Note: the PDK is modified. The flow below ran on IHP SG13G2 with a modified .lib file, in which the cells' delays, pin capacitances and power were randomly rescaled. The results are therefore not those of the original IHP SG13G2. The other PDK files (.lef, .gds, wire RC) are unchanged.

File: src/rtl/s_seq_feeder_if.sv
// s_seq_feeder_if: base stream in, chunk/request exchange with Top.
// Ports: base/base_valid/base_last/base_ready form the input base stream;
//        request_s is Top's chunk request; s/s_valid/last_chunk/seq_done carry the chunk.
interface s_seq_feeder_if #(
  parameter int PE_ARRAY_SIZE     = 64,
  parameter int PE_ARRAY_SIZE_LOG = 6
);
  logic [1:0]                   base;
  logic                         base_valid;
  logic                         base_last;
  logic                         base_ready;
  logic                         request_s;
  logic [2*PE_ARRAY_SIZE-1:0]   s;
  logic [PE_ARRAY_SIZE_LOG:0]   s_valid;
  logic                         last_chunk;
  logic                         seq_done;
  modport master (
    output base, base_valid, base_last, request_s,
    input  base_ready, s, s_valid, last_chunk, seq_done
  );
  modport slave (
    input  base, base_valid, base_last, request_s,
    output base_ready, s, s_valid, last_chunk, seq_done
  );
endinterface

File: src/rtl/s_seq_feeder.sv
// s_seq_feeder: packs a 2-bit base stream into double-buffered PE-array chunks served on request.
// Ports: clk, rst_n (async active-low); bus (slave) carries the base stream in,
//        request_s from Top, and the registered chunk out (s, s_valid, last_chunk, seq_done).
module s_seq_feeder #(
  parameter int PE_ARRAY_SIZE     = 64,
  parameter int PE_ARRAY_SIZE_LOG = 6
) (
  input  logic         clk,
  input  logic         rst_n,
  s_seq_feeder_if.slave bus
);
  localparam int N = PE_ARRAY_SIZE;
  localparam int W = PE_ARRAY_SIZE_LOG + 1;
  logic [2*N-1:0] fill_data, rdy_data;
  logic [W-1:0]   fill_cnt, rdy_cnt, fill_cnt_nxt;
  logic           fill_closed, fill_last, rdy_full, rdy_last, req_pend, seq_closed, ready;
  logic           acc, emit, xfer, close, seq_closed_nxt;
  assign acc   = bus.base_valid && ready;
  assign emit  = req_pend && rdy_full;
  // a closed fill buffer moves over when the ready slot is empty or being drained now
  assign xfer  = fill_closed && (!rdy_full || emit);
  assign close = acc && (bus.base_last || fill_cnt == W'(N - 1));
  assign fill_cnt_nxt   = xfer ? '0 : fill_cnt + W'(acc);
  assign seq_closed_nxt = (seq_closed && !(emit && rdy_last)) || (acc && bus.base_last);
  assign bus.base_ready = ready;
  always_ff @(posedge clk or negedge rst_n) begin
    if (!rst_n) begin
      fill_data      <= '0;
      rdy_data       <= '0;
      fill_cnt       <= '0;
      rdy_cnt        <= '0;
      fill_closed    <= 1'b0;
      fill_last      <= 1'b0;
      rdy_full       <= 1'b0;
      rdy_last       <= 1'b0;
      req_pend       <= 1'b0;
      seq_closed     <= 1'b0;
      ready          <= 1'b0;
      bus.s          <= '0;
      bus.s_valid    <= '0;
      bus.last_chunk <= 1'b0;
      bus.seq_done   <= 1'b0;
    end else begin
      // ready is computed from next state so it equals the combinational rule one cycle on
      ready      <= !seq_closed_nxt && fill_cnt_nxt < W'(N);
      fill_cnt   <= fill_cnt_nxt;
      seq_closed <= seq_closed_nxt;
      // a request while one is already owed is absorbed
      req_pend   <= !emit && (req_pend || bus.request_s);
      rdy_full   <= xfer || (rdy_full && !emit);
      if (acc) fill_data[{fill_cnt[W-2:0], 1'b0} +: 2] <= bus.base;
      if (close) begin
        fill_closed <= 1'b1;
        fill_last   <= bus.base_last;
      end
      if (xfer) begin
        rdy_data    <= fill_data;
        rdy_cnt     <= fill_cnt;
        rdy_last    <= fill_last;
        fill_data   <= '0;
        fill_closed <= 1'b0;
        fill_last   <= 1'b0;
      end
      bus.s          <= emit ? rdy_data : '0;
      bus.s_valid    <= emit ? rdy_cnt : '0;
      bus.last_chunk <= emit && rdy_last;
      bus.seq_done   <= emit && rdy_last;
    end
  end
endmodule

File: src/flat_wrapper.sv
// flat-port wrapper written by rule: the top's interface ports become plain ports
module s_seq_feeder_flat 
#(
  parameter int PE_ARRAY_SIZE     = 64,
  parameter int PE_ARRAY_SIZE_LOG = 6
)
  (clk, rst_n, bus_base, bus_base_valid, bus_base_last, bus_request_s, bus_base_ready, bus_s, bus_s_valid, bus_last_chunk, bus_seq_done);
  s_seq_feeder_if #(.PE_ARRAY_SIZE(PE_ARRAY_SIZE), .PE_ARRAY_SIZE_LOG(PE_ARRAY_SIZE_LOG)) bus_i ();
  input  logic clk;
  input  logic rst_n;
  input wire logic [$bits(bus_i.base)-1:0] bus_base;
  input wire logic [$bits(bus_i.base_valid)-1:0] bus_base_valid;
  input wire logic [$bits(bus_i.base_last)-1:0] bus_base_last;
  input wire logic [$bits(bus_i.request_s)-1:0] bus_request_s;
  output wire logic [$bits(bus_i.base_ready)-1:0] bus_base_ready;
  output wire logic [$bits(bus_i.s)-1:0] bus_s;
  output wire logic [$bits(bus_i.s_valid)-1:0] bus_s_valid;
  output wire logic [$bits(bus_i.last_chunk)-1:0] bus_last_chunk;
  output wire logic [$bits(bus_i.seq_done)-1:0] bus_seq_done;
  assign bus_i.base = bus_base;
  assign bus_i.base_valid = bus_base_valid;
  assign bus_i.base_last = bus_base_last;
  assign bus_i.request_s = bus_request_s;
  assign bus_base_ready = bus_i.base_ready;
  assign bus_s = bus_i.s;
  assign bus_s_valid = bus_i.s_valid;
  assign bus_last_chunk = bus_i.last_chunk;
  assign bus_seq_done = bus_i.seq_done;
  s_seq_feeder #(.PE_ARRAY_SIZE(PE_ARRAY_SIZE), .PE_ARRAY_SIZE_LOG(PE_ARRAY_SIZE_LOG)) u_core (.clk(clk), .rst_n(rst_n), .bus(bus_i));
endmodule
File: config.mk
export PLATFORM = ihp-sg13g2
export DESIGN_NAME = s_seq_feeder_flat
export DESIGN_NICKNAME = d
export VERILOG_FILES = /design/src/rtl/s_seq_feeder_if.sv /design/src/rtl/s_seq_feeder.sv /design/src/flat_wrapper.sv
export SDC_FILE = /design/constraint.sdc
export NUM_CORES = 1
export LEC_CHECK = 0
export BUFFER_PORTS_ARGS = -buffer_cell sg13g2_buf_4
export CAP_MARGIN = 30
export CORE_MARGIN = 24
export CORE_UTILIZATION = 55
export DETAILED_ROUTE_END_ITERATION = 8
export LIB_FILES = /design/modified/sg13g2_stdcell_typ_1p20V_25C.lib
export PLACE_DENSITY_LB_ADDON = 0.15
export SETUP_SLACK_MARGIN = 0.2
export SLEW_MARGIN = 10
export SYNTH_ARGS = -nofsm -noshare
export SYNTH_HDL_FRONTEND = slang
export SYNTH_SLANG_ARGS = --single-unit
File: constraint.sdc
create_clock -name clk -period 3.6 [get_ports clk]
set_input_delay 0.18 -clock clk [delete_from_list [all_inputs] [get_ports clk]]
set_output_delay 0.18 -clock clk [all_outputs]
set_load 0.05 [all_outputs]
File: ihp-sg13g2_excerpts/config.mk
# From ihp-sg13g2/config.mk (excerpt)
# The design's config.mk overrides what is set with ?=.
export DONT_USE_CELLS += \
sg13g2_lgcp_1 \
sg13g2_sighold \
sg13g2_slgcp_1 \
sg13g2_dfrbp_2
export CORE_MARGIN ?= 17.5
export PLACE_DENSITY ?= 0.65
export MIN_ROUTING_LAYER    ?= Metal2
export MAX_ROUTING_LAYER    ?= Metal5
File: ihp-sg13g2_excerpts/tech.lef
# From ihp-sg13g2/lef/sg13g2_tech.lef (excerpt)
LAYER Metal1
  TYPE ROUTING ;
  DIRECTION HORIZONTAL ;
  PITCH 0.42 ;
  WIDTH 0.16 ;
END Metal1
LAYER Metal2
  TYPE ROUTING ;
  DIRECTION VERTICAL ;
  PITCH 0.48 ;
  WIDTH 0.20 ;
END Metal2
LAYER Metal3
  TYPE ROUTING ;
  DIRECTION HORIZONTAL ;
  PITCH 0.42 ;
  WIDTH 0.20 ;
END Metal3
LAYER Metal4
  TYPE ROUTING ;
  DIRECTION VERTICAL ;
  PITCH 0.48 ;
  WIDTH 0.20 ;
END Metal4
LAYER Metal5
  TYPE ROUTING ;
  DIRECTION HORIZONTAL ;
  PITCH 0.42 ;
  WIDTH 0.20 ;
END Metal5
# From ihp-sg13g2/lef/sg13g2_stdcell.lef (excerpt)
SITE CoreSite
  CLASS CORE ;
  SIZE 0.48 BY 3.78 ;
END CoreSite
File: ihp-sg13g2_excerpts/setRC.tcl
# From ihp-sg13g2/setRC.tcl (excerpt)
# kohm/um and pF/um, for estimates until the routed wires are extracted.
set_layer_rc -layer Metal2 -resistance 2.53519E-03 -capacitance 1.69121E-04
set_layer_rc -layer Metal3 -resistance 1.54329E-03 -capacitance 1.82832E-04
set_layer_rc -layer Metal4 -resistance 6.31424E-04 -capacitance 1.66454E-04
set_layer_rc -layer Metal5 -resistance 6.84051E-04 -capacitance 8.57431E-05
set_wire_rc -signal -resistance 2.07259E-03 -capacitance 1.73072E-04
set_wire_rc -clock -resistance 2.48603E-03 -capacitance 1.44812E-04
File: ihp-sg13g2_excerpts/modified/cells.lib
/* modified .lib (not the original values) */
/* An excerpt, not the whole library; the values are the modified ones that the flow read. It holds,
   for a selection of cell families, the type with the most instances after synthesis (run 1). It
   also covers part of the worst setup path after layout (run 1). Some of that path's arcs have
   their delay table, with only the index points near the path's slews and loads. Where several
   tables fit an arc's edges, the slowest sets its delay; tables that set no delay on this path are
   left out. Further tables are examples, with their first few index points only. Other cells,
   attributes and tables are omitted. */
/* /design/modified/sg13g2_stdcell_typ_1p20V_25C.lib (modified) */
library (sg13g2_stdcell_typ_1p20V_25C) {
  delay_model : table_lookup;
  capacitive_load_unit (1,pf);
  leakage_power_unit : "1pW";
  time_unit : "1ns";
  voltage_unit : "1V";
  input_threshold_pct_fall : 50;
  input_threshold_pct_rise : 50;
  nom_voltage : 1.2;
  output_threshold_pct_fall : 50;
  output_threshold_pct_rise : 50;
  slew_lower_threshold_pct_fall : 20;
  slew_lower_threshold_pct_rise : 20;
  slew_upper_threshold_pct_fall : 80;
  slew_upper_threshold_pct_rise : 80;
  power_lut_template (POWER_7x7ds1) {
    variable_1 : input_transition_time;
    variable_2 : total_output_net_capacitance;
  }
  lu_table_template (TIMING_DELAY_7x7ds1) {
    variable_1 : input_net_transition;
    variable_2 : total_output_net_capacitance;
  }
  power_lut_template (passive_POWER_7x1ds1) {
    variable_1 : input_transition_time;
  }
  cell (sg13g2_a21o_1) {
    area : 12.7008;
    cell_leakage_power : 155.13;
    pin (X) {
      direction : "output";
      function : "((A1*A2)+B1)";
      timing () {
        related_pin : "A1";
        timing_sense : positive_unate;
        timing_type : combinational;
        cell_rise (TIMING_DELAY_7x7ds1) {
          index_1 ("0.0186, 0.0966");
          index_2 ("0.001, 0.0234");
          values ( \
            "0.106615, 0.199927", \
            "0.153969, 0.247446" \
          );
        }
      }
    }
    pin (A1) {
      direction : "input";
      capacitance : 0.0025817;
      rise_capacitance : 0.00257448;
      fall_capacitance : 0.00258893;
    }
    pin (A2) {
      direction : "input";
      capacitance : 0.00266697;
      rise_capacitance : 0.00270882;
      fall_capacitance : 0.00262512;
    }
    pin (B1) {
      direction : "input";
      capacitance : 0.00250005;
      rise_capacitance : 0.00256116;
      fall_capacitance : 0.00243894;
    }
  }
  cell (sg13g2_and2_1) {
    area : 9.072;
    cell_leakage_power : 68.805;
    pin (X) {
      direction : "output";
      function : "(A*B)";
      timing () {
        related_pin : "A";
        timing_sense : positive_unate;
        timing_type : combinational;
        cell_rise (TIMING_DELAY_7x7ds1) {
          index_1 ("0.0186, 0.0966, 0.174");
          index_2 ("0.001, 0.0234, 0.039");
          values ( \
            "0.0636456, 0.129679, 0.171634", \
            "0.0945477, 0.161515, 0.203397", \
            "0.114827, 0.182587, 0.224686" \
          );
        }
      }
      internal_power () {
        related_pin : "B";
        rise_power (POWER_7x7ds1) {
          index_1 ("0.0186, 0.0966, 0.174");
          index_2 ("0.001, 0.0234, 0.039");
          values ( \
            "0.00794628, 0.00835555, 0.00835794", \
            "0.00769558, 0.00806195, 0.00815991", \
            "0.00764991, 0.00795531, 0.00799066" \
          );
        }
      }
    }
    pin (A) {
      direction : "input";
      capacitance : 0.00264426;
      rise_capacitance : 0.00264614;
      fall_capacitance : 0.00264237;
    }
    pin (B) {
      direction : "input";
      capacitance : 0.00263756;
      rise_capacitance : 0.00269308;
      fall_capacitance : 0.00258205;
    }
  }
  cell (sg13g2_buf_1) {
    area : 7.2576;
    pin (X) {
      direction : "output";
      function : "A";
      timing () {
        related_pin : "A";
        timing_sense : positive_unate;
        timing_type : combinational;
        cell_rise (TIMING_DELAY_7x7ds1) {
          index_1 ("0.0966, 0.174, 0.3294");
          index_2 ("0.001, 0.0234, 0.039, 0.0648");
          values ( \
            "0.124461, 0.223842, 0.289312, 0.397035", \
            "0.155682, 0.256168, 0.321515, 0.429419", \
            "0.199362, 0.304056, 0.369279, 0.476695" \
          );
        }
      }
    }
    pin (A) {
      direction : "input";
      capacitance : 0.00190125;
      rise_capacitance : 0.00192589;
      fall_capacitance : 0.0018766;
    }
  }
  cell (sg13g2_buf_2) {
    area : 9.072;
    cell_leakage_power : 148.867;
    pin (X) {
      direction : "output";
      function : "A";
    }
    pin (A) {
      direction : "input";
      capacitance : 0.00220018;
      rise_capacitance : 0.00223692;
      fall_capacitance : 0.00216344;
    }
  }
  cell (sg13g2_dfrbpq_1) {
    area : 48.9888;
    cell_leakage_power : 469.675;
    pin (Q) {
      direction : "output";
      function : "IQ";
      timing () {
        related_pin : "CLK";
        timing_sense : non_unate;
        timing_type : rising_edge;
        cell_fall (TIMING_DELAY_7x7ds1) {
          index_1 ("0.0186, 0.0966");
          index_2 ("0.001, 0.0234, 0.039");
          values ( \
            "0.219085, 0.296948, 0.346098", \
            "0.272489, 0.350531, 0.399876" \
          );
        }
      }
    }
    pin (CLK) {
      direction : "input";
      capacitance : 0.0025758;
      rise_capacitance : 0.0027615;
      fall_capacitance : 0.00235916;
      internal_power () {
        rise_power (passive_POWER_7x1ds1) {
          index_1 ("0.0186, 0.0966");
          values ( \
            "0.00618621, 0.00596988" \
          );
        }
      }
    }
    pin (D) {
      direction : "input";
      capacitance : 0.00132025;
      rise_capacitance : 0.00131086;
      fall_capacitance : 0.00132964;
    }
    pin (RESET_B) {
      direction : "input";
      capacitance : 0.00473059;
      rise_capacitance : 0.00473983;
      fall_capacitance : 0.00472289;
    }
    ff (IQ,IQN) {
      clear : "RESET_B'";
      clocked_on : "CLK";
      next_state : "D";
    }
  }
  cell (sg13g2_inv_1) {
    area : 5.4432;
    cell_leakage_power : 42.8422;
    pin (Y) {
      direction : "output";
      function : "!(A)";
      timing () {
        related_pin : "A";
        timing_sense : negative_unate;
        timing_type : combinational;
        cell_rise (TIMING_DELAY_7x7ds1) {
          index_1 ("0.0186, 0.0966, 0.174");
          index_2 ("0.001, 0.0234");
          values ( \
            "0.0178913, 0.0738603", \
            "0.0346551, 0.11082", \
            "0.0430296, 0.140096" \
          );
        }
      }
    }
    pin (A) {
      direction : "input";
      capacitance : 0.00298215;
      rise_capacitance : 0.00303597;
      fall_capacitance : 0.00292834;
    }
  }
  cell (sg13g2_mux2_1) {
    area : 18.144;
    cell_leakage_power : 261.119;
    pin (X) {
      direction : "output";
      function : "(!S*A0)+(S*A1)";
      timing () {
        related_pin : "A0";
        timing_sense : positive_unate;
        timing_type : combinational;
        cell_rise (TIMING_DELAY_7x7ds1) {
          index_1 ("0.0186, 0.0966, 0.174");
          index_2 ("0.001, 0.0234");
          values ( \
            "0.0692086, 0.131073", \
            "0.100319, 0.162475", \
            "0.121489, 0.184428" \
          );
        }
      }
      internal_power () {
        related_pin : "S";
        rise_power (POWER_7x7ds1) {
          index_1 ("0.0186, 0.0966");
          index_2 ("0.001, 0.0234");
          values ( \
            "0.00644451, 0.00671473", \
            "0.00637966, 0.00663618" \
          );
        }
      }
    }
    pin (A0) {
      direction : "input";
      capacitance : 0.00225225;
      rise_capacitance : 0.00228664;
      fall_capacitance : 0.00221784;
    }
    pin (A1) {
      direction : "input";
      capacitance : 0.00233653;
      rise_capacitance : 0.00237079;
      fall_capacitance : 0.00230228;
    }
    pin (S) {
      direction : "input";
      capacitance : 0.00409075;
      rise_capacitance : 0.00412824;
      fall_capacitance : 0.00405326;
    }
  }
  cell (sg13g2_nand2_1) {
    area : 7.2576;
    pin (Y) {
      direction : "output";
      function : "!(A*B)";
      timing () {
        related_pin : "B";
        timing_sense : negative_unate;
        timing_type : combinational;
        cell_rise (TIMING_DELAY_7x7ds1) {
          index_1 ("0.0966, 0.174");
          index_2 ("0.001, 0.0234, 0.039, 0.0648");
          values ( \
            "0.0684299, 0.17485, 0.233197, 0.327036", \
            "0.0863786, 0.220211, 0.284863, 0.382193" \
          );
        }
      }
    }
    pin (A) {
      direction : "input";
      capacitance : 0.00245304;
      rise_capacitance : 0.00248849;
      fall_capacitance : 0.00241759;
    }
    pin (B) {
      direction : "input";
      capacitance : 0.0025314;
      rise_capacitance : 0.00263163;
      fall_capacitance : 0.00243117;
    }
  }
  cell (sg13g2_nand2b_2) {
    area : 14.5152;
    pin (Y) {
      direction : "output";
      function : "!(!A_N*B)";
      timing () {
        related_pin : "A_N";
        timing_sense : positive_unate;
        timing_type : combinational;
        cell_fall (TIMING_DELAY_7x7ds1) {
          index_1 ("0.0186, 0.0966");
          index_2 ("0.001, 0.0468");
          values ( \
            "0.11032, 0.246585", \
            "0.160327, 0.296887" \
          );
        }
      }
    }
    pin (A_N) {
      direction : "input";
      capacitance : 0.00186973;
      rise_capacitance : 0.00189728;
      fall_capacitance : 0.00184219;
    }
    pin (B) {
      direction : "input";
      capacitance : 0.00477331;
      rise_capacitance : 0.00485212;
      fall_capacitance : 0.0046945;
    }
  }
  cell (sg13g2_nand3_1) {
    area : 9.072;
    cell_leakage_power : 81.9537;
    pin (Y) {
      direction : "output";
      function : "!(A*B*C)";
      timing () {
        related_pin : "B";
        timing_sense : negative_unate;
        timing_type : combinational;
        cell_fall (TIMING_DELAY_7x7ds1) {
          index_1 ("0.0966, 0.174, 0.3294");
          index_2 ("0.001, 0.0234");
          values ( \
            "0.103884, 0.292215", \
            "0.126332, 0.33354", \
            "0.1566, 0.40417" \
          );
        }
      }
    }
    pin (A) {
      direction : "input";
      capacitance : 0.0024478;
      rise_capacitance : 0.00247838;
      fall_capacitance : 0.00241723;
    }
    pin (B) {
      direction : "input";
      capacitance : 0.00255807;
      rise_capacitance : 0.00264767;
      fall_capacitance : 0.00246846;
    }
    pin (C) {
      direction : "input";
      capacitance : 0.00253229;
      rise_capacitance : 0.00263521;
      fall_capacitance : 0.00242938;
    }
  }
  cell (sg13g2_nor4_1) {
    area : 10.8864;
    cell_leakage_power : 54.869;
    pin (Y) {
      direction : "output";
      function : "!(A+B+C+D)";
      timing () {
        related_pin : "A";
        timing_sense : negative_unate;
        timing_type : combinational;
        cell_rise (TIMING_DELAY_7x7ds1) {
          index_1 ("0.0186, 0.0966");
          index_2 ("0.001, 0.0234");
          values ( \
            "0.110076, 0.363472", \
            "0.134103, 0.388239" \
          );
        }
      }
    }
    pin (A) {
      direction : "input";
      capacitance : 0.00301662;
      rise_capacitance : 0.00298192;
      fall_capacitance : 0.0030513;
    }
    pin (B) {
      direction : "input";
      capacitance : 0.00303303;
      rise_capacitance : 0.00302381;
      fall_capacitance : 0.00304224;
    }
    pin (C) {
      direction : "input";
      capacitance : 0.00300205;
      rise_capacitance : 0.00301603;
      fall_capacitance : 0.00298806;
    }
    pin (D) {
      direction : "input";
      capacitance : 0.00286092;
      rise_capacitance : 0.0029537;
      fall_capacitance : 0.00276814;
    }
  }
  cell (sg13g2_o21ai_1) {
    area : 9.072;
    cell_leakage_power : 135.505;
    pin (Y) {
      direction : "output";
      function : "!((A1+A2)*B1)";
      timing () {
        related_pin : "B1";
        timing_sense : negative_unate;
        timing_type : combinational;
        when : "(!A1 * A2)";
        cell_rise (TIMING_DELAY_7x7ds1) {
          index_1 ("0.0966, 0.174");
          index_2 ("0.001, 0.0234, 0.039");
          values ( \
            "0.0774876, 0.228247, 0.311056", \
            "0.0968941, 0.284348, 0.373939" \
          );
        }
      }
    }
    pin (A1) {
      direction : "input";
      capacitance : 0.00320297;
      rise_capacitance : 0.00329097;
      fall_capacitance : 0.00311497;
    }
    pin (A2) {
      direction : "input";
      capacitance : 0.00317357;
      rise_capacitance : 0.00335116;
      fall_capacitance : 0.00299598;
    }
    pin (B1) {
      direction : "input";
      capacitance : 0.00304915;
      rise_capacitance : 0.00313464;
      fall_capacitance : 0.00296366;
    }
  }
  cell (sg13g2_or3_1) {
    area : 12.7008;
    cell_leakage_power : 69.4961;
    pin (X) {
      direction : "output";
      function : "(A+B+C)";
      timing () {
        related_pin : "A";
        timing_sense : positive_unate;
        timing_type : combinational;
        cell_rise (TIMING_DELAY_7x7ds1) {
          index_1 ("0.0186, 0.0966, 0.174");
          index_2 ("0.001, 0.0234");
          values ( \
            "0.0671387, 0.137485", \
            "0.10966, 0.180416", \
            "0.138569, 0.210461" \
          );
        }
      }
    }
    pin (A) {
      direction : "input";
      capacitance : 0.00308713;
      rise_capacitance : 0.00309972;
      fall_capacitance : 0.00307456;
    }
    pin (B) {
      direction : "input";
      capacitance : 0.00300788;
      rise_capacitance : 0.00305161;
      fall_capacitance : 0.00296415;
    }
    pin (C) {
      direction : "input";
      capacitance : 0.00285967;
      rise_capacitance : 0.00297427;
      fall_capacitance : 0.00274507;
    }
  }
  cell (sg13g2_xnor2_1) {
    area : 14.5152;
    cell_leakage_power : 159.709;
    pin (Y) {
      direction : "output";
      function : "!(A^B)";
      timing () {
        related_pin : "A";
        timing_sense : non_unate;
        timing_type : combinational;
        cell_rise (TIMING_DELAY_7x7ds1) {
          index_1 ("0.0186, 0.0966, 0.174");
          index_2 ("0.001, 0.0234, 0.039");
          values ( \
            "0.0592917, 0.203192, 0.301218", \
            "0.0893122, 0.238255, 0.336678", \
            "0.107961, 0.26854, 0.367813" \
          );
        }
      }
    }
    pin (A) {
      direction : "input";
      capacitance : 0.00432878;
      rise_capacitance : 0.00435433;
      fall_capacitance : 0.00430322;
    }
    pin (B) {
      direction : "input";
      capacitance : 0.003918;
      rise_capacitance : 0.0039344;
      fall_capacitance : 0.0039016;
    }
  }
}
The following results are with the modified .lib, not the original.
# Cells and area after synthesis (run 1), for the excerpt's cell types
[synth_cell_usage] lib_cell="dfrbpq_1" count=413 total_area_um2=20232.4
[synth_cell_usage] lib_cell="and2_1" count=159 total_area_um2=1442.4
[synth_cell_usage] lib_cell="mux2_1" count=153 total_area_um2=2776.0
[synth_cell_usage] lib_cell="nand3_1" count=76 total_area_um2=689.5
[synth_cell_usage] lib_cell="o21ai_1" count=70 total_area_um2=635.0
[synth_cell_usage] lib_cell="buf_2" count=58 total_area_um2=526.2
[synth_cell_usage] lib_cell="a21o_1" count=36 total_area_um2=457.2
[synth_cell_usage] lib_cell="nor4_1" count=36 total_area_um2=391.9
[synth_cell_usage] lib_cell="buf_1" count=34 total_area_um2=246.8
[synth_cell_usage] lib_cell="nand2_1" count=27 total_area_um2=196.0
[synth_cell_usage] lib_cell="or3_1" count=15 total_area_um2=190.5
[synth_cell_usage] lib_cell="inv_1" count=9 total_area_um2=49.0
[synth_cell_usage] lib_cell="xnor2_1" count=5 total_area_um2=72.6
[synth_cell_usage] lib_cell="nand2b_2" count=2 total_area_um2=29.0
[synth_cell_usage] lib_cell="other types (20)" count=189 total_area_um2=2122.7
[synth_cell_usage] lib_cell="total" count=1282 total_area_um2=30057.2

# Cell delays on the worst setup path of the routed design (run 1)
# Extracted parasitics: loads include the wires, and delays are computed at the effective capacitance, not at the whole load.
[layout_launch] path_kind="register to register" launch_clk_at_ns=0.5179
[layout_path_arcs] lib_cell="dfrbpq_1" pins="CLK to Q" edge_in_out="rise to fall" input_wire_delay_ns=0.0000 input_slew_ns=0.0414 fanout=4 load_pF=0.0156 arc_delay_ns=0.2855
[layout_path_arcs] lib_cell="nand2b_2" pins="A_N to Y" edge_in_out="fall to fall" input_wire_delay_ns=0.0001 input_slew_ns=0.0793 fanout=4 load_pF=0.0177 arc_delay_ns=0.1990
[layout_path_arcs] lib_cell="nand2_1" pins="B to Y" edge_in_out="fall to rise" input_wire_delay_ns=0.0002 input_slew_ns=0.1011 fanout=7 load_pF=0.0293 arc_delay_ns=0.1994
[layout_path_arcs] lib_cell="buf_1" pins="A to X" edge_in_out="rise to rise" input_wire_delay_ns=0.0003 input_slew_ns=0.1797 fanout=5 load_pF=0.0230 arc_delay_ns=0.2558
[layout_path_arcs] lib_cell="buf_1" pins="A to X" edge_in_out="rise to rise" input_wire_delay_ns=0.0006 input_slew_ns=0.1520 fanout=8 load_pF=0.0270 arc_delay_ns=0.2620
[layout_path_arcs] lib_cell="buf_1" pins="A to X" edge_in_out="rise to rise" input_wire_delay_ns=0.0001 input_slew_ns=0.1748 fanout=8 load_pF=0.0325 arc_delay_ns=0.2942
[layout_path_arcs] lib_cell="buf_1" pins="A to X" edge_in_out="rise to rise" input_wire_delay_ns=0.0006 input_slew_ns=0.2080 fanout=8 load_pF=0.0348 arc_delay_ns=0.3143
[layout_path_arcs] lib_cell="nand3_1" pins="B to Y" edge_in_out="rise to fall" input_wire_delay_ns=0.0006 input_slew_ns=0.2222 fanout=1 load_pF=0.0040 arc_delay_ns=0.1647
[layout_path_arcs] lib_cell="o21ai_1" pins="B1 to Y" edge_in_out="fall to rise" input_wire_delay_ns=0.0000 input_slew_ns=0.1060 fanout=1 load_pF=0.0051 arc_delay_ns=0.1082
[layout_capture] t_arrival_ns=2.6034 required_time_ns=3.8992 setup_slack_ns=1.2958

The following results are with the modified .lib, not the original.
==> results of run 1 <==
[cell type report]
type / instances / area (um^2)
clock buffers: 66 / 2776
multi-input cells: 743 / 8470
fillers: 2347 / 18720
repair buffers: 353 / 3652
inverters: 9 / 48.99
flip-flops and latches: 413 / 20230
[layout by cell type (no fill, tap or decap), types with 36 or more instances in the layout]
| cell | n |
|---|---|
| dfrbpq_1 | 413 |
| buf_1 | 200 |
| and2_1 | 159 |
| mux2_1 | 153 |
| buf_4 | 144 |
| nand3_1 | 76 |
| o21ai_1 | 70 |
| buf_16 | 56 |
| nor4_1 | 36 |
| a21o_1 | 36 |
[final timing paths]
check                                         start                     to  cells past startpoint
min in group clk                     bus_base_valid     u_core.fill_cnt[0]                      5
max in group asynchronous                     rst_n      u_core.bus.s[123]                      5
worst max register to register      u_core.req_pend  u_core.fill_data[111]                      8
worst min-delay path                          rst_n    u_core.rdy_data[33]                      2
worst min register to register  u_core.rdy_data[39]       u_core.bus.s[39]                      1
worst max-delay path                u_core.req_pend  u_core.fill_data[111]                      8
[per-stage QoR]
step | total power, uW | setup slack (ps) | utilization | hold slack [ps]
floorplan | 4688 | 1942 | - | 316.5
global placement | 5039 | 1310 | 0.6000 | 349.5
detailed placement | 5061 | 1266 | 0.6000 | 341.4
CTS | 8539 | 1252 | 0.6527 | 218.4
global route | 8844 | 1062 | 0.6527 | 251.6
finish | 8509 | 1296 | 0.6527 | 257.5
[kinds of logic after synthesis]
kind of cell / after synthesis / share of synthesized area
AO/OA/AOI/OAI: 142 / 0.04780
flip-flops: 413 / 0.6731
buffers and inverters: 126 / 0.04509
XOR/XNOR: 6 / 0.002898
AND/OR/NAND/NOR: 442 / 0.1387
multiplexers: 153 / 0.09236
[state kept, by name (all words and copies together) (netlist names)]
| register | flops |
|---|---|
| u_core.bus.base_ready | 1 |
| u_core.bus.last_chunk | 1 |
| u_core.bus.s | 128 |
| u_core.bus.s_valid | 7 |
| u_core.fill_closed | 1 |
| u_core.fill_cnt | 7 |
| u_core.fill_data | 128 |
| u_core.fill_last | 1 |
| u_core.rdy_cnt | 7 |
| u_core.rdy_data | 128 |
| u_core.rdy_full | 1 |
| u_core.rdy_last | 1 |
| u_core.req_pend | 1 |
| u_core.seq_closed | 1 |
[metal layers]
layer,vias up,GRT usage,part of all wire
Metal5,-,0,0.00072
Metal4,13,0.003260,0.030
Metal3,234,0.1496,0.48
Metal2,4746,0.1973,0.49
Metal1,5366,-,-
[power by group through the flow]
stage	sequential (uW)	clock (uW)	combinational, uW
after floorplan	3670	0	1020
after global placement	3650	0	1380
after detailed placement	3660	0	1400
after CTS	3610	3510	1410
after global routing	3620	3680	1540
final	3610	3480	1420
[timing repair]
| action | 4_1_cts | 5_1_grt |
|---|---|---|
| hold endpoints to repair | 11 | 0 |
| hold buffers | 4 | 0 |
| gates resized for setup | 0 | 0 |
| endpoints found under the setup margin | 0 | 0 |
==> flow_results.org, run 1 <==
** Run status
- Run status :: completed

** Floorplan
- I/O pin count :: about 150
- The die is roughly 280 um tall.
- Initial cell density of the core :: 0.5576
- The die covers roughly 0.079 mm^2.
- The floorplan has just over 60 rows.
- Horizontal die dimension :: roughly 280 um
- Core area :: ~0.054 mm^2
- Number of tap instances :: 0

** Yosys
- For this run, the number of Yosys warnings is 1.
- List of most frequent post-synthesis cells :: 413 x dfrbpq_1, 159 x and2_1, 153 x mux2_1
- Among all cell types in the netlist, the one instantiated most often is dfrbpq_1.
- Largest cells by area after synthesis :: dfrbpq_1 67%, mux2_1 9.2%, and2_1 4.8%, nand3_1 2.3%, o21ai_1 2.1%
- The number of nets in the synthesized netlist is 1289.
- Cell area after synthesis :: around 0.03 mm^2
- Seq/Total Area, Yosys :: 0.6731
- After synthesis the netlist holds a flip-flop and latch count of 413.
- Library cells used by synthesis :: 34
- The cell count after synthesis came out at roughly 1.3k.
- Among all flip-flop cells after synthesis, the most frequent one is dfrbpq_1.
- Library cell occupying the most area in the post-synthesis netlist :: dfrbpq_1
- Synthesized area divided by synthesized cell count :: 23.45 um^2
- Area share of the largest cell type after synthesis :: 0.6731

** GRT
- Overflow left after global routing :: 0
- All-layer global routing usage :: 0.08638
- Maximum number of pins on one net before global-route repair :: 9
- The first global-routing pass estimated 81350 um of wire.
- Vias in the first global route :: approximately 11k
- Initial antenna violation count :: 0

** Final layout
- The finished cells cover between 0.03 and 0.04 mm^2.
- 0 antenna diodes ended up in the layout.
- Share of cells above drive strength 1 :: 0.1395
- After the flow finishes, the layout carries non-filler instances totaling approximately 1.6k.
- Relative to the synthesized area, the layout overhead comes to 17.04%.
- In the final design database the tool counted around 1.6k nets.

** Power
- Maximum ir drop on the vdd rail :: between 0.002 and 0.003 V
- Pwr Density :: roughly 240 mW/mm^2
- The internal power of the cells totals about 6400 uW.
- Of the total power, combinational logic draws 0.166.
- Proportion of power drawn by flip-flops and latches :: 0.424
- The share of total power dissipated in the clock network is 0.409.
- Of the total power, the share spent switching nets is 0.2510.
- The analysis attributes to net switching a power of around 2100 uW.
- Leakage power of the design :: between 1 and 1.5 uW

** Worst setup path
- Data on the critical path is required at its endpoint by between 3000 and 4000 ps.
- CP Buf/Inv Count :: 4
- Worst setup EP type :: flip-flop
- Register-to-Register Setup Slack :: 1300 ps
- The largest individual stage delay along the critical path comes from the cell buf_1.
- The cell that appears most often on the critical path is buf_1.
- For the worst setup path, the data arrival time is about 2600 ps.
- Among cell families on the critical path, the largest total delay comes from buffers and inverters.
- CP peak stage delay :: 310 ps
- Startpoint type of the worst setup path :: flip-flop
- By startpoint and endpoint, the worst setup path is classified as flip-flop to flip-flop.
- The signal on the critical path passes through nand2b_2 -> nand2_1 -> buf_1 -> buf_1 -> buf_1 -> buf_1 -> nand3_1 -> o21ai_1.
- CP max FO :: 8

** Routing
- Number of DRC violations after detailed routing :: 0
- DR WL Metal4 :: between 1500 and 2000 um
- Before antenna repair, the detailed router went through 4 iterations.
- DRT antenna net count :: 0
- Via density per instance :: about 6.5
- WL/cell :: 33.48 um
- Wires add up to around 53000 um.
- Detail Route Metal3 WL :: approximately 25000 um
- The detailed router put a total of around 26000 um of wire on Metal2.
- Total vias in the final route :: between 10k and 15k
- The detailed router finished its first iteration with 550 violations.

** Timing
- Final hold violation count :: 0
- Number of pins exceeding their max-slew limit in the final report :: 0
- Sum Neg Setup Slack :: 0 ps
- Minimum period implied by the final worst setup slack :: ~2300 ps
- Based on the critical path, the design can be clocked at up to around 430 MHz.
- In this run the tightest slew margin relative to its limit is 0.7507.
- Max-fanout violation count :: 0
- Worst clock skew :: 21.11 ps
- In the finished design, the share of the clock period the worst path needs comes to 0.6401.
- Setup repair after global routing left no endpoint under its margin.
- Slew at the pin closest to its max-slew limit :: 625.1 ps
- Setup violations remaining at the end of the flow were counted as 0.

** Clocking
- Clock transition at path regs :: approximately 40 ps
- In this run the number of H-tree levels came out at 3.
- Clock latency on the worst-skew pair :: roughly 530 ps
- Total CTS buffers :: 61
- Clock tree synthesis found a total of a little over 400 sinks.
- Clock Path Buffers :: 3
- TritonCTS clock tree :: built
- Buffers added to address setup during post-CTS repair amount to 0.
- CTS root buf :: buf_8

** Placed design
- Weighted congestion at the end of routability-driven global placement :: 0.5180
- Placed cell areas :: about 0.032 mm^2
- # port buffers :: 144
- Cells after DPL :: about 1.5k
- Detailed Place HPWL :: approximately 40000 um

** Run
- Across the run, the number of max-cap violations was 0.

** Worst hold path
- Tightest Hold Check Type :: input pin to asynchronous set/reset pin
(Power assumes the default switching activity.)
==> run 2, diff against run 1 <==
--- a/config.mk
+++ b/config.mk
@@ -5,10 +5,11 @@
 export SDC_FILE = /design/constraint.sdc
 export NUM_CORES = 1
 export LEC_CHECK = 0
+export ABC_AREA = 1
 export BUFFER_PORTS_ARGS = -buffer_cell sg13g2_buf_4
 export CAP_MARGIN = 30
 export CORE_MARGIN = 24
-export CORE_UTILIZATION = 55
+export CORE_UTILIZATION = 53
 export DETAILED_ROUTE_END_ITERATION = 8
 export LIB_FILES = /design/modified/sg13g2_stdcell_typ_1p20V_25C.lib
 export PLACE_DENSITY_LB_ADDON = 0.15
==> constraint.sdc (replaced) <==
create_clock -name clk -period 2.05 [get_ports clk]
set_input_delay 0.1025 -clock clk [delete_from_list [all_inputs] [get_ports clk]]
set_output_delay 0.1025 -clock clk [all_outputs]
set_load 0.05 [all_outputs]
The following results are with the modified .lib, not the original.
==> flow_results.org, run 2 <==
** Timing
- Max-fanout violation count :: 0
- Minimum period implied by the final worst setup slack :: approximately 2000 ps
- For the pin with the worst max-slew slack, the measured transition is 361.1 ps.
- Max Freq :: between 500 and 600 MHz
- Measured against its own limit, the worst slew margin works out to 0.8560.
- Worst clock skew :: 14.77 ps
- Summed over all failing endpoints, the final setup total negative slack is 0 ps.
- Final Setup Violations :: 0
- Of the available clock period, the critical path in the final layout requires 0.9691.
- The final hold violation count came to 0.
- Unrepaired setup endpoints after global routing :: yes
- Once routing completed, OpenROAD measured the worst setup slack at about 63 ps.
- The count of final max-slew check failures was 0.

** Final layout
- Number of inserted filler cells in the final layout :: 2623
- Number of antenna repair diodes :: 0
- Share of cells above drive strength 1 :: 0.2017
- Commonest non-fill, non-tap cells in the layout :: 412 x dfrbpq_1, 302 x nor2_1, 224 x inv_1
- The largest registers in the layout are u_core.bus.s (128), u_core.fill_data (128), u_core.rdy_data (128).
- Relative to the synthesized area, the layout overhead comes to 22.93%.
- The net count of the finished layout is 2205.
- Most frequent standard cell in the layout excluding fill and tap cells :: dfrbpq_1
- Non-filler instance count after layout :: ~2.2k
- The finished cells cover between 0.03 and 0.04 mm^2.
- For this run, the share of the core covered by cells in the final layout is 0.6696.

** Floorplan
- The flow inserted 0 tap cells.
- Measured along the x axis, the die boundary spans about 290 um.
- Initial cell density of the core :: 0.5447
- The die is 292.3 um tall.
- In this run the standard cell core region covers slightly below 0.06 mm^2.
- Full die area :: ~0.085 mm^2
- The floorplan has 63 rows.
- I/O pin count :: 145

** Yosys
- Among all flip-flop cells after synthesis, the most frequent one is dfrbpq_1.
- In the post-synthesis netlist, the cell with the most instances is dfrbpq_1.
- Seq/Total Area, Yosys :: 0.6397
- Area share of the largest cell type after synthesis :: 0.6397
- Cell area after synthesis :: between 0.03 and 0.04 mm^2
- Synthesis handed over a netlist of between 1.5k and 2k instances.
- Library cells used by synthesis :: 23
- List of most frequent post-synthesis cells :: 413 x dfrbpq_1, 324 x nor2_1, 233 x nand2_1
- In this run, synthesis produced a sequential element count of approximately 410.
- Yosys Warn Count :: 1
- Of all cell types, the one taking the most synthesized area is dfrbpq_1.
- Largest cells by area after synthesis :: dfrbpq_1 64%, nor2_1 7.4%, nand2_1 5.3%, nor2b_1 4.0%, inv_1 4.0%
- Net count of the mapped netlist :: around 1.8k
- Synthesized area divided by synthesized cell count :: 17.46 um^2

** Clocking
- After clock tree synthesis, the clock-pin slew on the worst setup and hold paths is 40 ps.
- CTS root buf :: buf_8
- At the later pin of the worst-skew pair, clock insertion delay measures approximately 520 ps.
- Total CTS buffers :: between 60 and 70
- Clk sinks :: 413
- TritonCTS clock tree :: built
- The H-tree was split into 3 levels.
- The clock passes through at most 3 buffers.

** Power
- Power spread over the standard cell area amounts to about 560 mW/mm^2.
- Across the VDD grid, the largest voltage drop is 0.01328 V.
- For this design the static power due to leakage is approximately 1.3 uW.

** Routing
- After detailed routing, the number of vias per cell comes to just under 6.
- Detailed routing inserted a total of between 10k and 15k vias.
- 1st-pass router iterations :: 4
- DR WL Metal4 :: about 2200 um
- Routed wire length :: ~60000 um
- Uppermost routed layer :: Metal5
- In this run, the number of DRC markers left after iteration 0 of detailed routing was approximately 660.
- Detailed routing placed a total of roughly 28000 um of wire on Metal3.
- After detailed routing, the average wire length per cell comes to approximately 27 um.
- Number of DRC violations after detailed routing :: 0
- WL Metal2 :: between 20000 and 30000 um
- DRT antenna net count :: 0

** Worst setup path
- In this run the worst path has a maximum fanout of 4.
- Slowest cell on the critical path :: dfrbpq_2
- Startpoint type of the worst setup path :: flip-flop
- The number of cells on the worst reg-to-reg path is 12.
- Startpoint of the worst register-to-register path :: u_core.fill_cnt[1]
- The endpoint identified for the worst register-to-register timing path is u_core.fill_data[3].
- The critical path is of the flip-flop to flip-flop type.
- Worst EP required :: between 2000 and 2500 ps
- CP peak stage delay :: ~270 ps
- The worst register-to-register path has a setup slack of approximately 63 ps.
- Worst setup EP type :: flip-flop
- CP Cell Sequence :: nor2_2 -> nand3_1 -> buf_2 -> nor2_2 -> nor2_1 -> nor2_2 -> nand2_2 -> buf_8 -> buf_8 -> nor3_1 -> nand2_2 -> nand2_2
- Arrival time reported for the critical path endpoint :: about 2300 ps

** GRT
- For this run, the total global-route usage over all layers was measured as 0.08959.
- First-pass GRT wire length :: roughly 91000 um
- Summed over all layers, the global routing overflow is 0.
- Entering global routing, the biggest net connects 9 pins.
- The number of global-route vias before repair came to approximately 13k.
- The initial antenna violation count is 0.

** Worst hold path
- The worst hold path begins at bus_base[0].
- The worst hold path passes through 5 cells.
- The min-delay analysis places its worst path in the category input pin to flip-flop.
- Worst hold endpoint :: u_core.fill_data[64]

** Run status
- Run status :: completed

** Placed design
- Cells after DPL :: 2105
- Buffers placed on the I/O ports in this run total roughly 140.
- Detailed placement ended at an HPWL of 45050 um.
- Worst slack, placed :: 11.82 ps
- Weighted congestion at the end of routability-driven global placement :: about 0.52
- Placed cell areas :: roughly 0.035 mm^2

** Run
- Max-cap violations :: 0
run 2: cell count changes after synthesis, sizes merged, moves of 41 or more:
| cell | change |
|---|---|
| a21oi | +91 |
| and2 | -151 |
| inv | +226 |
| mux2 | -105 |
| nand2 | +218 |
| nand3 | -41 |
| nor2 | +299 |
| nor2b | +134 |
| nor3 | +51 |
| o21ai | -58 |
run 2: worst max-delay path by stage:
stage	to	from	cells past startpoint	slack, ps
2_1_floorplan	u_core.fill_data[70]	u_core.fill_cnt[0]	13	320
3_3_place_gp	u_core.fill_data[85]	u_core.bus.base_ready	7	40
3_5_place_dp	u_core.fill_data[110]	u_core.bus.base_ready	7	10
4_1_cts	u_core.fill_data[74]	u_core.fill_cnt[0]	10	190
5_1_grt	u_core.fill_data[3]	u_core.fill_cnt[1]	12	-20
6_report	u_core.fill_data[3]	u_core.fill_cnt[1]	12	60
run 2: layout make-up:
class	instances	area, um^2	share of cell area
inverter	235	1306	0.03360
clock buffer	66	2776	0.07140
timing repair buffer	422	4808	0.1237
multi-input combinational	1065	9758	0.2510
sequential	413	20230	0.5204
run 2: per-layer routing:
layer,global-route usage,vias up
Metal5,0,-
Metal4,0.001812,6
Metal3,0.1547,323
Metal2,0.2068,5764
Metal1,-,6742
run 2: what timing repair did:
item                                    CTS  global route
resized for setup                        26           188
setup buffers                             3            23
hold buffers                              4             0
hold endpoints to repair                  5             0
pin swaps                                 2            39
endpoints found under the setup margin  106           202
run 2: metrics by stage:
| stage | hold WS, ps | power [uW] |
|---|---|---|
| global route | 89.06 | 22950 |
| CTS | 74.52 | 21050 |
| global placement | 341.6 | 14580 |
| detailed placement | 342.4 | 14710 |
| finish | 100.9 | 21840 |
| floorplan | 236.6 | 12270 |
run 2: logic make-up after synthesis:
family | share of synthesized area
xor+xnor | 0.002295
mux | 0.02753
flops | 0.6397
buf+inv | 0.06906
simple gates | 0.2216
compound gates | 0.03986
run 2: worst max-delay path, delay by kind of cell (launching register included):
family	cells	cell delay [ps]
and+or+nand+nor	9	990
DFF	1	270
buffers and inverters	3	530
run 2: power breakdown:
| part | internal, uW | total, uW | switching, uW |
|---|---|---|---|
| registers | 7440 | 7890 | 448 |
| logic | 3050 | 7820 | 4770 |
| clock network | 4070 | 6130 | 2060 |
==> run 3, diff against run 2 <==
--- a/config.mk
+++ b/config.mk
@@ -18,3 +18,4 @@
 export SYNTH_ARGS = -nofsm -noshare
 export SYNTH_HDL_FRONTEND = slang
 export SYNTH_SLANG_ARGS = --single-unit
+export TNS_END_PERCENT = 20
==> constraint.sdc (replaced) <==
create_clock -name clk -period 2.05 [get_ports clk]
set_input_delay 0.1025 -clock clk [delete_from_list [all_inputs] [get_ports clk]]
set_output_delay 0.1025 -clock clk [all_outputs]
set_load 0.005 [all_outputs]
The following results are with the modified .lib, not the original.
==> flow_results.org, run 3 (same netlist as run 2, synthesis figures left out) <==
** Run status
- Run status :: completed

** Floorplan
- The die is between 200 and 300 um wide.
- Initial cell density of the core :: 0.5447
- Site row count :: 63
- I/O pin count :: 145
- The core region is about 0.058 mm^2.
- The die covers 0.08544 mm^2.
- Number of tap instances :: 0
- Die height :: 292.3 um

** Final layout
- Most frequent standard cell in the layout excluding fill and tap cells :: dfrbpq_1
- Commonest non-fill, non-tap cells in the layout :: 412 x dfrbpq_1, 311 x nor2_1, 227 x inv_1
- Synth-to-Final Area Change :: 21.32%
- The filler cells instantiated in the layout total 2686.
- In the final layout, the registers with the most flip-flops are u_core.bus.s (128), u_core.fill_data (128), u_core.rdy_data (128).
- Nets :: about 2.2k
- Non-filler instance count after layout :: around 2.2k
- The repair_antennas step left the layout with diodes totalling 0.
- Share of cells above drive strength 1 :: 0.1771

** Routing
- The detail route stage leaves a number of antenna-violating nets equal to 0.
- 1st-pass router iterations :: 4
- WL/cell :: approximately 27 um
- Routed wire length :: slightly below 60000 um
- The detailed router placed between 10k and 15k vias in this run.
- Via density per instance :: slightly below 6
- Number of DRC violations after detailed routing :: 0
- Count of routing violations after the opening detailed-route iteration :: 639

** Timing
- For the pin with the worst max-slew slack, the measured transition is between 300 and 400 ps.
- The final hold violation count is 0.
- Sum Neg Setup Slack :: 0 ps
- Hold is met by 98.83 ps.
- Subtracting the final worst setup slack from the clock period gives between 1500 and 2000 ps.
- Number of pins exceeding their max-slew limit in the final report :: 0
- Part of the cycle the worst path needs :: 0.9360
- Setup violations remaining at the end of the flow were counted as 0.
- Max-fanout violation count :: 0
- Max Freq :: approximately 520 MHz
- Slew HR :: 0.8597
- Between clock sinks in the finished design, the worst skew comes to roughly 15 ps.
- Unrepaired setup endpoints after global routing :: yes

** Clocking
- CTS root buf :: buf_8
- Clock latency on the worst-skew pair :: between 500 and 600 ps
- Clock transition at path regs :: about 40 ps
- The number of clock buffers added by TritonCTS is approximately 60.
- TritonCTS clock tree :: built
- The longest clock path from root to sink contains 3 buffers.
- In this run the number of H-tree levels came out at 3.
- The clock net in this run drives a total of about 410 sinks.

** Power
- Dividing total power by cell area gives a power density of ~530 mW/mm^2.
- IR analysis of the VDD net gives a maximum drop of around 0.012 V.
- The design draws between 20000 and 25000 uW.
- For this design the static power due to leakage is between 1 and 1.5 uW.

** Worst hold path
- Start point of the worst hold path :: bus_base[0]
- Tightest Hold Check Type :: input pin to flip-flop

** GRT
- Overflow left after global routing :: 0
- Entering global routing, the biggest net connects 9 pins.
- The initial antenna violation count was 0.
- First-pass GRT wire length :: between 90000 and 100000 um
- For this run, the total global-route usage over all layers was measured as 0.08954.
- The number of global-route vias before repair is approximately 13k.

** Worst setup path
- Register-to-Register Setup Slack :: roughly 130 ps
- Worst setup EP type :: flip-flop
- Startpoint type of the worst setup path :: flip-flop
- In this run the worst path has a maximum fanout of 6.
- At the worst endpoint, the required time is 2360 ps.
- In this run the critical register-to-register path is launched from u_core.fill_cnt[1].
- R2R Path End :: u_core.fill_data[40]
- CP Cell Sequence :: nor2_2 -> nand3_1 -> buf_2 -> nor2_2 -> nor2_1 -> nor2_2 -> nand2_2 -> buf_1 -> buf_4 -> nor2b_1 -> nand2_1 -> o21ai_1
- Most numerous cell on the critical path :: nor2_2
- Termination of the worst setup path :: u_core.fill_data[40]
- Slowest cell on the critical path :: dfrbpq_2
- The critical path contains buffers and inverters numbering 3 combined.
- CP Class :: flip-flop to flip-flop
- Path length in cells of the critical path :: 12
- Length in cells of the worst reg-to-reg path :: 12
- Arrival time reported for the critical path endpoint :: approximately 2200 ps
- The largest single stage delay on the critical path is between 200 and 300 ps.
- The critical path starts at u_core.fill_cnt[1].
- On the critical path the largest part of the delay comes from simple AND/OR/NAND/NOR gates.

** Placed design
- # port buffers :: ~140
- Detailed placement ended at an HPWL of between 40000 and 50000 um.
- In this run, placement finished with an instance count of between 2k and 2.5k.
- Weighted congestion at the end of routability-driven global placement :: about 0.52

** Run
- The tool flagged a number of max-cap violations equal to 0.
[run 3: layer usage]
metal,share of wire,wire [um],vias to the layer above,track usage
Metal5,0.00058,34,-,0
Metal4,0.036,2103,7,0.001812
Metal3,0.47,27970,308,0.1547
Metal2,0.49,28820,5797,0.2065
Metal1,-,-,6739,-
[run 3: area by class of cell]
type / instances / area (um^2) / share of cell area
Timing Repair Buffer: 418 / 4521 / 0.1178
Sequential cell: 413 / 20230 / 0.5273
Multi-Input combinational cell: 1065 / 9546 / 0.2487
Clock buffer: 66 / 2776 / 0.07234
Inverter: 235 / 1297 / 0.03381
[run 3: metrics by stage]
step / util / worst slack [ps] / instance area, um^2
global placement: 0.5976 / 39.53 / 34700
CTS: 0.6479 / 144.2 / 37620
floorplan: - / 316.6 / 31630
detailed placement: 0.5976 / 11.82 / 34700
global route: 0.6609 / 11.11 / 38370
finish: 0.6609 / 131.2 / 38370
[run 3: power by group]
part	internal, uW	switching (uW)
clock	4070	2060
combinational	2720	3510
sequential	7440	446
total	14200	6020
[run 3: worst min-delay path by stage]
| stage | end | slack [ps] | cells past startpoint |
|---|---|---|---|
| 2_1_floorplan | u_core.bus.base_ready | 240 | 0 |
| 3_3_place_gp | u_core.req_pend | 340 | 3 |
| 3_5_place_dp | u_core.req_pend | 340 | 3 |
| 4_1_cts | u_core.fill_data[64] | 70 | 5 |
| 5_1_grt | u_core.fill_data[64] | 90 | 5 |
| 6_report | u_core.fill_data[64] | 100 | 5 |
[run 3: timing repair]
action	4_1_cts	5_1_grt
pin swaps	2	21
resized for setup	13	125
hold endpoints to repair	5	0
endpoints found under the setup margin	106	202
setup buffers	3	19
hold buffers	4	0
[run 3: worst register-to-register path, stage delays in order (launching register included)]
cell and delay (ps):
dfrbpq_2 270, nor2_2 90, nand3_1 110, buf_2 190, nor2_2 110, nor2_1 60, nor2_2 100, nand2_2 120
buf_1 220, buf_4 190, nor2b_1 80, nand2_1 80, o21ai_1 90
